## src/rtl/fetch_redirect_ctrl.sv

```systemverilog
// Fetch PC pair owner for the 2-wide frontend: arbitrates ext/exe/dec redirects and gates fetch during refill.
// Optional per-source accepted-redirect counters are enabled by defining REDIRECT_STATS_EN.
module fetch_redirect_ctrl #(
   parameter int                    ADDR_WIDTH    = 32,
   parameter logic [ADDR_WIDTH-1:0] RESET_PC      = '0,
   parameter int                    REFILL_CYCLES = 1
) (
   input  logic                  clk,
   input  logic                  reset,
   input  logic                  ext_stall,
   input  logic                  ext_flush,
   input  logic [ADDR_WIDTH-1:0] ext_flush_pc,
   input  logic [1:0]            exe_redirect,
   input  logic [ADDR_WIDTH-1:0] exe_target0,
   input  logic [ADDR_WIDTH-1:0] exe_target1,
   input  logic                  dec_redirect,
   input  logic [ADDR_WIDTH-1:0] dec_target,
   output logic [ADDR_WIDTH-1:0] pc0,
   output logic [ADDR_WIDTH-1:0] pc1,
   output logic                  pc_valid,
   output logic                  flush_if,
   output logic                  flush_id
`ifdef REDIRECT_STATS_EN
   ,
   output logic [31:0]           stat_ext,
   output logic [31:0]           stat_exe,
   output logic [31:0]           stat_dec
`endif
);

   // state     | meaning
   // ST_RUN    | both fetch slots valid, PC advances by 8 on every un-stalled cycle
   // ST_REFILL | fetch slots invalid, PC held, cnt counts down un-stalled cycles
   typedef enum logic {
      ST_RUN    = 1'b0,
      ST_REFILL = 1'b1
   } state_t;

   localparam logic [3:0]            CNT_INIT   = 4'(REFILL_CYCLES);
   localparam logic [ADDR_WIDTH-1:0] PC_STEP    = ADDR_WIDTH'(8);
   localparam logic [ADDR_WIDTH-1:0] SLOT_OFS   = ADDR_WIDTH'(4);
   localparam logic [ADDR_WIDTH-1:0] ALIGN_MASK = ~(ADDR_WIDTH'(3));

   state_t                  state_q, state_d;
   logic [3:0]              cnt_q, cnt_d;
   logic [ADDR_WIDTH-1:0]   pc0_q, pc0_d;
   logic                    suppress_q, suppress_d;

   logic                    hard_redirect;
   logic                    redirect;
   logic [ADDR_WIDTH-1:0]   redirect_pc;

   always_ff @(posedge clk) begin
      if (reset) begin
         state_q    <= (CNT_INIT == 4'd0) ? ST_RUN : ST_REFILL;
         cnt_q      <= CNT_INIT;
         pc0_q      <= RESET_PC;
         suppress_q <= 1'b0;
      end else begin
         state_q    <= state_d;
         cnt_q      <= cnt_d;
         pc0_q      <= pc0_d;
         suppress_q <= suppress_d;
      end
   end

   always_comb begin
      hard_redirect = 1'b0;
      redirect      = 1'b0;
      redirect_pc   = dec_target;
      state_d       = state_q;
      cnt_d         = cnt_q;
      pc0_d         = pc0_q;

      // Reset drops every request presented in the same cycle.
      if (!reset) begin
         if (ext_flush) begin
            hard_redirect = 1'b1;
            redirect_pc   = ext_flush_pc;
         end else if (exe_redirect[0]) begin
            hard_redirect = 1'b1;
            redirect_pc   = exe_target0;
         end else if (exe_redirect[1]) begin
            hard_redirect = 1'b1;
            redirect_pc   = exe_target1;
         end
         redirect = hard_redirect || (dec_redirect && !suppress_q);
      end

      // Decode feedback right after an ext/exe redirect refers to squashed code.
      suppress_d = hard_redirect;

      if (redirect) begin
         pc0_d   = redirect_pc & ALIGN_MASK;
         cnt_d   = CNT_INIT;
         state_d = (CNT_INIT == 4'd0) ? ST_RUN : ST_REFILL;
      end else begin
         case (state_q)
            ST_RUN: begin
               if (!ext_stall) begin
                  pc0_d = pc0_q + PC_STEP;
               end
            end
            ST_REFILL: begin
               if (!ext_stall) begin
                  if (cnt_q <= 4'd1) begin
                     state_d = ST_RUN;
                     cnt_d   = 4'd0;
                  end else begin
                     cnt_d = cnt_q - 4'd1;
                  end
               end
            end
         endcase
      end

      flush_if = redirect;
      flush_id = hard_redirect;
   end

   assign pc0      = pc0_q;
   assign pc1      = pc0_q + SLOT_OFS;
   assign pc_valid = (state_q == ST_RUN);

`ifdef REDIRECT_STATS_EN
   logic [31:0] cnt_ext_q;
   logic [31:0] cnt_exe_q;
   logic [31:0] cnt_dec_q;

   // ext_flush is top priority, so a hard redirect without it came from execute.
   always_ff @(posedge clk) begin
      if (reset) begin
         cnt_ext_q <= '0;
         cnt_exe_q <= '0;
         cnt_dec_q <= '0;
      end else begin
         if (hard_redirect && ext_flush && (cnt_ext_q != 32'hFFFF_FFFF)) begin
            cnt_ext_q <= cnt_ext_q + 32'd1;
         end
         if (hard_redirect && !ext_flush && (cnt_exe_q != 32'hFFFF_FFFF)) begin
            cnt_exe_q <= cnt_exe_q + 32'd1;
         end
         if (redirect && !hard_redirect && (cnt_dec_q != 32'hFFFF_FFFF)) begin
            cnt_dec_q <= cnt_dec_q + 32'd1;
         end
      end
   end

   assign stat_ext = cnt_ext_q;
   assign stat_exe = cnt_exe_q;
   assign stat_dec = cnt_dec_q;
`endif

endmodule

```

## config.mk

```make
export PLATFORM = asap7
export DESIGN_NAME = fetch_redirect_ctrl
export DESIGN_NICKNAME = d
export VERILOG_FILES = /design/src/rtl/fetch_redirect_ctrl.sv
export SDC_FILE = /design/constraint.sdc
export NUM_CORES = 1
export LEC_CHECK = 0
export ABC_CLOCK_PERIOD_IN_PS = 280
export BUFFER_PORTS_ARGS = -buffer_cell BUFx2_ASAP7_75t_R
export CORE_MARGIN = 1.5
export CORE_UTILIZATION = 49
export CORNER = BC
export CTS_CLUSTER_SIZE = 14
export DETAILED_ROUTE_END_ITERATION = 10
export HOLD_SLACK_MARGIN = 15.0
export PLACE_DENSITY = 0.79
export SYNTH_ARGS = -nofsm -noshare
export SYNTH_HDL_FRONTEND = slang
export SYNTH_SLANG_ARGS = --single-unit
```

## constraint.sdc

```tcl
# times in ps, capacitances in fF
create_clock -name clk -period 280 [get_ports clk]
set_clock_uncertainty 10 [all_clocks]
set_input_delay 28 -clock clk [delete_from_list [all_inputs] [get_ports clk]]
set_output_delay 28 -clock clk [all_outputs]
set_load 1 [all_outputs]
```

**Yosys cells after proc, flatten, opt, wreduce, memory -nomap -nowiden**

Index checks and enable logic that the tools add are counted.

- Order comparisons: 1
- Add/subtract/negate cells: 3
- Multiplexer cells: 16
- Bitwise operators: 2
- Reduce and logical (&&, ||, !) cells: 7
- Eq/ne operators: 2

Operators by type and width:

| kind | number |
|---|---|
| $mux W32 | 6 |
| $add A32 B3 Y32 const B | 1 |
| $add A32 B4 Y32 const B | 1 |
| $mux W1 | 9 |
| $reduce_and A2 Y1 | 3 |
| $le A4 B1 Y1 const B | 1 |
| $mux W4 | 1 |
| $sub A4 B1 Y4 const B | 1 |
| $ne A2 B1 Y1 const B | 1 |
| $ne A2 B2 Y1 const B | 1 |
| $not A1 Y1 | 2 |
| $reduce_or A2 Y1 | 1 |
| $logic_and A1 B1 Y1 | 1 |
| $logic_not A1 Y1 | 1 |
| $logic_or A1 B1 Y1 | 1 |

- Output and inout port bits: 67
- Input port bits: 135
- Register bits after elaboration: 38
- Logic and storage cells: 36

**Longest topological paths before layout**

Gate-level depths: netlist (run 1).

- Depth in word-level cells: 8
- Depth in mapped cells: 8
- Mapped depth without buffers: 5

**Worst setup path before layout (run 1)**

OpenSTA, ideal clock, no wires.

- Path kind: register to output
- Start point: register pc0_q[3] (netlist: pc0[3])
- End point: output port pc1[29]
- Cell stages (with the launch flop): 9
- Path slack: 18.8 ps
- Data required time: 242.0 ps
- Arrival time: 223.2 ps
- Path buffers: 3
- Path through: DFFHQNx1 > BUFx6f > OR5x1 > BUFx6f > OR3x2 > OR4x1 > BUFx6f > OR4x1 > XNOR2x1

- Word-level cells in the longest chain between the ends: 1

Ends and longest elaborated chain:

| item | RTL line | source |
|---|---|---|
| start: declaration | 46 | `logic [ADDR_WIDTH-1:0] pc0_q, pc0_d;` |
| start signal: assignment | 62 | `pc0_q <= pc0_d;` |
| $add A32 B3 Y32 | 122 | `assign pc1 = pc0_q + SLOT_OFS;` |
| end: declaration | 19 | `output logic [ADDR_WIDTH-1:0] pc1,` |

No other way between the ends.

**Worst setup path after layout (run 1)**

- Start point: register pc0_q[7] (netlist: pc0[7])
- End point: output port pc1[29]

Same word-level chain as after synthesis.

==> metrics.yaml, run 1 <==
routing:
  routed-wl-m4_um: 384
  num_vias: 5815
  drt_iter0_markers: 135
  drc: 0
  routed-wl-m3_um: 842
  vias_per_cell: 7.32
  wl_m2_um: 549
  ant_nets: 0
  routedWlPerCell_um: 2.36
  routed_wl_mm: 1.87
  dr.pass1.iters: 4
critical_path:
  end_kind: "output port"
  startpoint_type: "register"
  required_ps: 242
  crit_path_cell_trace: "OR5x1 > OR3x2 > OR4x1 > OR4x1 > XNOR2x1 > BUFx3"
  critPathKind: "register to output port"
  crit_path_max_incr_delay_ps: 45
  worstPathMaxFanout: 4
  crit_top_cell: "OR4x1"
  arrival_ps: 253
  crit_slowest_cell: "DFFHQNx1"
status:
  violations: "setup timing"
  status: "finished, violations left"
sta:
  setup_violations: 10
  tightestPinTransition_ps: 94.3
  fmax_mhz: 3430
  period_needed_ps: 291
  slew_headroom_pct: 70.5
  finalCritPeriodShare_pct: 104
  rsz0062_at_grt: "yes"
  setup_slack_ps: -11.3
  maxSlewViolCount: 0
  hold_viol: 0
placement:
  io_buffer_count: 189
  dp.cells: 737
  gp_congestion: 0.582
  dp_slack_ps: 20.5
  place_hpwl_mm: 1.51
job:
  drv_cap: 0
die:
  die_w_um: 13.6
  die_area_um2: 185
  die_height_um: 13.6
  core_region_area_um2: 108
  start_util_pct: 50.9
  fp-row-count: 38
  top_level_ports: 202
global_routing:
  grt_pass1_vias: 5503
  grt-ovfl-total: 0
  grt_max_degree: 30
  grt_pass1_wl_mm: 2.80
  grt_use_total_pct: 11.9
logic_synthesis:
  synth_cell_types: 41
  yosysSeqAreaShare_pct: 19.1
  synth_area_um2: 55.0
  ys_ff_latch: 36
  synth_ff_type: "DFFHQNx1"
  syn_area_per_cell_um2: 0.114
  synth_cells: 482
  ys_warn_count: 1
  synth-async-reset-ratio_pct: 0
finish:
  final_core_util_pct: 70.0
  layout.nets: 852
  post_route_cells_drive_above_1_share_pct: 60.6
  final_cells: 794
  area_growth_pct: 37.5
  insertedDiodeCount: 0
clock_network:
  clkTransAtPathRegs_ps: 26
  cts_tree: "built"
  clock_latency_ps: 40
  clockBufferDepth: 2
  cts_sinks: 36
  cts-root-buf: "BUFx2"
  cts_made_buffers: 5
  h-tree-depth: 2
power_and_ir_drop:
  p_leak_nw: 49.9
  power_density_mw_per_mm2: 8780
  ir_drop_mv: 3.43
worst_hold_path:
  hp-class: "input port to register"
kinds of logic (layout without fill, tap and decap cells):
group / after synthesis / count (layout) / share of synthesized area, %
AND/OR/NAND/NOR: 168 / 169 / 29.2
flip-flops: 36 / 36 / 19.1
XOR/XNOR: 23 / 23 / 6.79
AO/OA/AOI/OAI: 154 / 154 / 34.0
buffers and inverters: 100 / 332 / 10.8
other: 1 / 4 / 0.0795
synth_stat cells, types with 8 or more instances:
master | number | area share (%)
AND2x2 | 51 | 8.1
AND3x1 | 10 | 1.6
AO21x1 | 43 | 6.8
AO221x1 | 11 | 2.9
BUFx2 | 33 | 4.4
DFFHQNx1 | 36 | 19
INVx1 | 60 | 4.8
NAND2x1 | 21 | 3.3
NOR2x1 | 8 | 1.3
OA211x2 | 19 | 4.0
OA21x2 | 21 | 3.9
OA222x2 | 14 | 4.5
OAI21x1 | 16 | 3.4
OR2x2 | 12 | 1.9
OR3x1 | 23 | 3.7
OR4x1 | 13 | 2.4
XNOR2x2 | 19 | 5.5
worst max-delay path, delay by kind of cell (launching register included):
kind	cells	cell delay, ps
simple gates	4	136
flops	1	45
xor+xnor	1	17
buf+inv	1	14
sequential cells by signal, summed over array words and instances, names as in the netlist:
register and flops:
cnt_q 4, pc0 30, state_q 1, suppress_q 1
power by group:
group	switching (mW)	total (mW)	leakage (nW)	internal, mW
Combinational	0.124	0.290	43.5	0.167
Clock	0.0704	0.151	0.761	0.0808
Sequential	0.0132	0.222	5.70	0.209
cell usage in the layout (no fill, tap or decap), types with 4 or more instances in the layout:
cell,Yosys,layout
OR4x2,4,6
OR4x1,13,11
AO221x1,11,11
AO21x1,43,42
BUFx2,33,198
AND4x1,4,4
INVx1,60,60
OR5x1,4,4
OR2x2,12,12
OA211x2,19,19
XNOR2x2,19,19
NAND2x1,21,21
NOR2x1,8,8
NOR3x1,7,7
OR3x1,23,21
OAI21x1,16,16
DFFHQNx1,36,36
AND2x2,51,51
AO22x1,4,4
AO222x2,5,5
OA21x2,21,21
OA222x2,14,14
OR3x2,4,7
AOI21x1,5,5
BUFx3,2,68
AND3x1,10,10
TIELOx1,1,4
per-layer routing:
metal | GRT usage [%] | up-vias | part of all wire (%)
M3 | 23.1 | 643 | 45
M6 | 0 | 0 | 0.11
M1 | - | 2193 | -
M7 | 0 | - | 0
M2 | 23.8 | 2872 | 29
M5 | 3.62 | 4 | 4.9
M4 | 7.83 | 103 | 21
metrics by stage:
step | cell area [um^2] | power, mW | TNS [ps] | hold WS, ps
6_report | 75.6 | 0.664 | -57.5 | 16.4
2_1_floorplan | 55.1 | 0.402 | 0 | 25.7
5_1_grt | 75.6 | 0.681 | -135 | 16.8
3_3_place_gp | 70.2 | 0.496 | 0 | 33.8
3_5_place_dp | 70.2 | 0.499 | 0 | 34.2
4_1_cts | 74.7 | 0.658 | -35.8 | 15.0
worst paths after layout:
check | startpoint | endpoint | slack [ps] | depth (start not counted)
max | pc0[7]$_SDFFE_PP0P_ | pc1[29] | -11 | 6
min | ext_flush_pc[9] | pc0[9]$_SDFFE_PP0P_ | 16 | 4
max reg2reg | pc0[8]$_SDFFE_PP0P_ | pc0[21]$_SDFFE_PP0P_ | 44 | 8
min reg2reg | cnt_q[3]$_SDFFE_PP0P_ | cnt_q[3]$_SDFFE_PP0P_ | 35 | 2
layout make-up:
type	instances	area (um^2)
multi-input cells	346	38.7
repair buffers	264	20.5
flip-flops and latches	36	10.5
clock buffers	8	0.948
inverters	60	2.62
tie cells	4	0.175
well taps	76	2.22
fillers	586	32.4
repair_timing:
item,CTS,global route
setup buffers,23,8
gates resized for setup,12,9
endpoints found under the hold margin,10,1
pin swaps,14,13
hold buffers,16,1
cloned,1,0
endpoints found under the setup margin,13,16
No activity file was read; power rests on OpenSTA's default activity.
==> run 2: changes to the inputs <==
--- a/config.mk
+++ b/config.mk
@@ -8,12 +8,14 @@
 export ABC_CLOCK_PERIOD_IN_PS = 280
 export BUFFER_PORTS_ARGS = -buffer_cell BUFx2_ASAP7_75t_R
 export CORE_MARGIN = 1.5
-export CORE_UTILIZATION = 49
+export CORE_UTILIZATION = 50
 export CORNER = BC
+export CTS_BUF_LIST = BUFx8_ASAP7_75t_R
 export CTS_CLUSTER_SIZE = 14
 export DETAILED_ROUTE_END_ITERATION = 10
 export HOLD_SLACK_MARGIN = 15.0
-export PLACE_DENSITY = 0.79
+export PLACE_DENSITY = 0.8
+export SLEW_MARGIN = 10
 export SYNTH_ARGS = -nofsm -noshare
 export SYNTH_HDL_FRONTEND = slang
 export SYNTH_SLANG_ARGS = --single-unit
==> run 2 against run 1 <==
Against the previous run: the run still ends with setup timing unresolved; sequential share of layout area rose by 0.38 points; total power rose by 3.2%; utilization fell by 1.1 points; global-route usage fell by 0.29 points; flip-flop and latch count did not move; combinational power fell by 5%; register-to-register slack improved by 5 ps; fmax rose by 1.6%; worst hold slack got worse by 0.74 ps; setup slack improved by 4.6 ps; final cell count fell by 3.1%.
==> metrics.yaml, run 2 (synthesized netlist as in run 1, its figures left out) <==
placement:
  gp_congestion: 0.579  # -0.55%
  placed_cell_area_um2: 70.3  # about the same
  place_hpwl_mm: 1.49  # -1.4%
  io_buffer_count: 189  # unchanged
critical_path:
  critPathKind: "register to output port"
  arrival_ps: 249  # -5 ps
  worstPathMaxFanout: 5  # +1
  crit_slowest_cell: "DFFHQNx2"
  r2r_slack_ps: 50  # +5 ps
  required_ps: 242  # about the same
  r2r_start: "pc0[4]$_SDFFE_PP0P_"
  crit_top_cell: "OR4x1"
  reg2regPathDepth: 6  # -2
  crit_path_cell_trace: "OR5x1 > OR3x2 > OR4x1 > OR4x1 > XNOR2x1 > BUFx3"
  end_kind: "output port"
  crit_path_max_incr_delay_ps: 48  # +3 ps
  cp-startpoint: "pc0[4]$_SDFFE_PP0P_"
  r2r_end: "pc0[27]$_SDFFE_PP0P_"
  startpoint_type: "register"
global_routing:
  grt_use_total_pct: 11.6  # -0.29 points
  grt_pass1_vias: 5301  # -3.7%
  use_m4_pct: 7.70  # -0.14 points
  grt_max_degree: 35  # +17%
  grt-ovfl-total: 0  # unchanged
  m3_usage_pct: 22.3  # -0.86 points
  grt_pass1_wl_mm: 2.72  # -2.8%
  busiest_layer: "M2"
  m2_usage_pct: 23.2  # -0.69 points
worst_hold_path:
  min_path_cells: 4  # unchanged
  min_to: "pc0[19]$_SDFFE_PP0P_"
  worstHoldStart: "ext_flush_pc[19]"
  hp-class: "input port to register"
routing:
  num_vias: 5729  # -1.5%
  routed_wl_mm: 1.81  # -3.3%
  dr.pass1.iters: 6  # +2
  drt_iter0_markers: 133  # -1.5%
  drc: 0  # unchanged
  vias_per_cell: 7.45  # +1.7%
  ant_nets: 0  # unchanged
  routedWlPerCell_um: 2.35  # -0.17%
sta:
  setup_slack_ps: -6.69  # +4.60 ps
  period_needed_ps: 287  # -4.60 ps
  tightestPinTransition_ps: 97.9  # +3.55 ps
  hold_viol: 0  # unchanged
  holdWs_ps: 15.6  # -0.737 ps
  slew_headroom_pct: 69.4  # -1.1 points
  tns_ps: -12.5  # +44.9 ps
  fmax_mhz: 3490  # +1.6%
  setup_violations: 4  # -6
  maxSlewViolCount: 0  # unchanged
  finalCritPeriodShare_pct: 102  # -1.6 points
  rsz0062_at_grt: "yes"
finish:
  postLayoutCellArea_um2: 73.7  # -2.5%
  mostFrequentLayoutCell: "BUFx2"
  post_route_cells_drive_above_1_share_pct: 58.9  # -1.7 points
  largest_register_ffs: 30  # unchanged
  insertedDiodeCount: 0  # unchanged
  layout.nets: 828  # -2.8%
  area_growth_pct: 34.0
  layout_common_cells: "189 x BUFx2, 60 x INVx1, 51 x AND2x2, 50 x BUFx3, 42 x AO21x1"
power_and_ir_drop:
  pwr-share-clk_pct: 26.7  # +3.9 points
  p_seq_share_pct: 33.1  # -0.4 points
  p_leak_nw: 47.5  # -4.9%
  p_switching_mw: 0.203  # -1.9%
  power_frac_comb_pct: 40.2  # -3.6 points
  power_density_mw_per_mm2: 9300  # +5.9%
  swShare_pct: 29.7  # -1.5 points
  p_int_mw: 0.482  # +5.5%
  finalPower_mw: 0.685  # +3.2%
  ir_drop_mv: 4.39  # +28%
clock_network:
  clockBufferDepth: 2  # unchanged
  h-tree-depth: 2  # unchanged
  cts_made_buffers: 5  # unchanged
  cts_tree: "built"
  clkTransAtPathRegs_ps: 12  # -14 ps
  clock_latency_ps: 37  # -4 ps
  cts-root-buf: "BUFx8"
  cts_sinks: 36  # unchanged
die:
  core_region_area_um2: 107  # -1.0%
  die_area_um2: 182  # -1.6%
  die_height_um: 13.5  # -0.79%
  fp-row-count: 38  # unchanged
  die_w_um: 13.5  # -0.79%
  start_util_pct: 51.4  # +0.53 points
  top_level_ports: 202  # unchanged
status:
  violations: "setup timing"
  status: "finished, violations left"
job:
  drv_cap: 0  # unchanged
run 2: cell type report:
type                            instances  area [um^2]
Timing Repair Buffer                  240         18.3
Fill cell                             575         33.2
Tap cell                               76         2.22
Multi-Input combinational cell        346         38.7
Inverter                               60         2.62
Clock buffer                            7         1.22
Tie cell                                4        0.175
Sequential cell                        36         10.5
run 2: what timing repair did:
item | 4_1_cts | 5_1_grt
cloned | 1 | 0
gates resized for setup | 9 | 5
pin swaps | 13 | 12
setup buffers | 9 | 6
hold endpoints to repair | 5 | 0
hold buffers | 8 | 0
setup endpoints to repair | 9 | 14
run 2: layer usage:
metal | wire length [um] | part of all wire (%)
M7 | 0 | 0
M6 | 0 | 0
M5 | 102 | 5.6
M4 | 345 | 19
M3 | 805 | 45
M2 | 554 | 31
run 2: worst max-delay path: cells and delay by family (launching register included):
kind | cells | cell delay [ps]
AND/OR/NAND/NOR | 4 | 132
buffers and inverters | 1 | 14
flip-flops | 1 | 48
XOR/XNOR | 1 | 17
run 2: power groups by stage:
stage | Combinational (mW) | Sequential, mW | Clock [mW]
global route | 0.287 | 0.228 | 0.187
global placement | 0.262 | 0.233 | 0
detailed placement | 0.264 | 0.233 | 0
CTS | 0.273 | 0.227 | 0.181
floorplan | 0.169 | 0.233 | 0
finish | 0.276 | 0.227 | 0.183
run 2: metrics by stage:
stage | std cells | util (%) | setup slack, ps
finish | 769 | 68.9 | -6.69
global route | 769 | 68.9 | -11.7
CTS | 763 | 68.4 | -7.32
detailed placement | 738 | 65.7 | 19.4
global placement | 738 | 65.7 | 20.9
floorplan | 485 | - | 18.8
run 2: worst max path at each step:
stage              end  slack (ps)  cells past startpoint
3_5_place_dp   pc1[29]          19                      6
6_report       pc1[29]          -7                      6
2_1_floorplan  pc1[29]          19                      8
4_1_cts        pc1[29]          -7                      6
5_1_grt        pc1[29]         -12                      6
3_3_place_gp   pc1[31]          21                      6
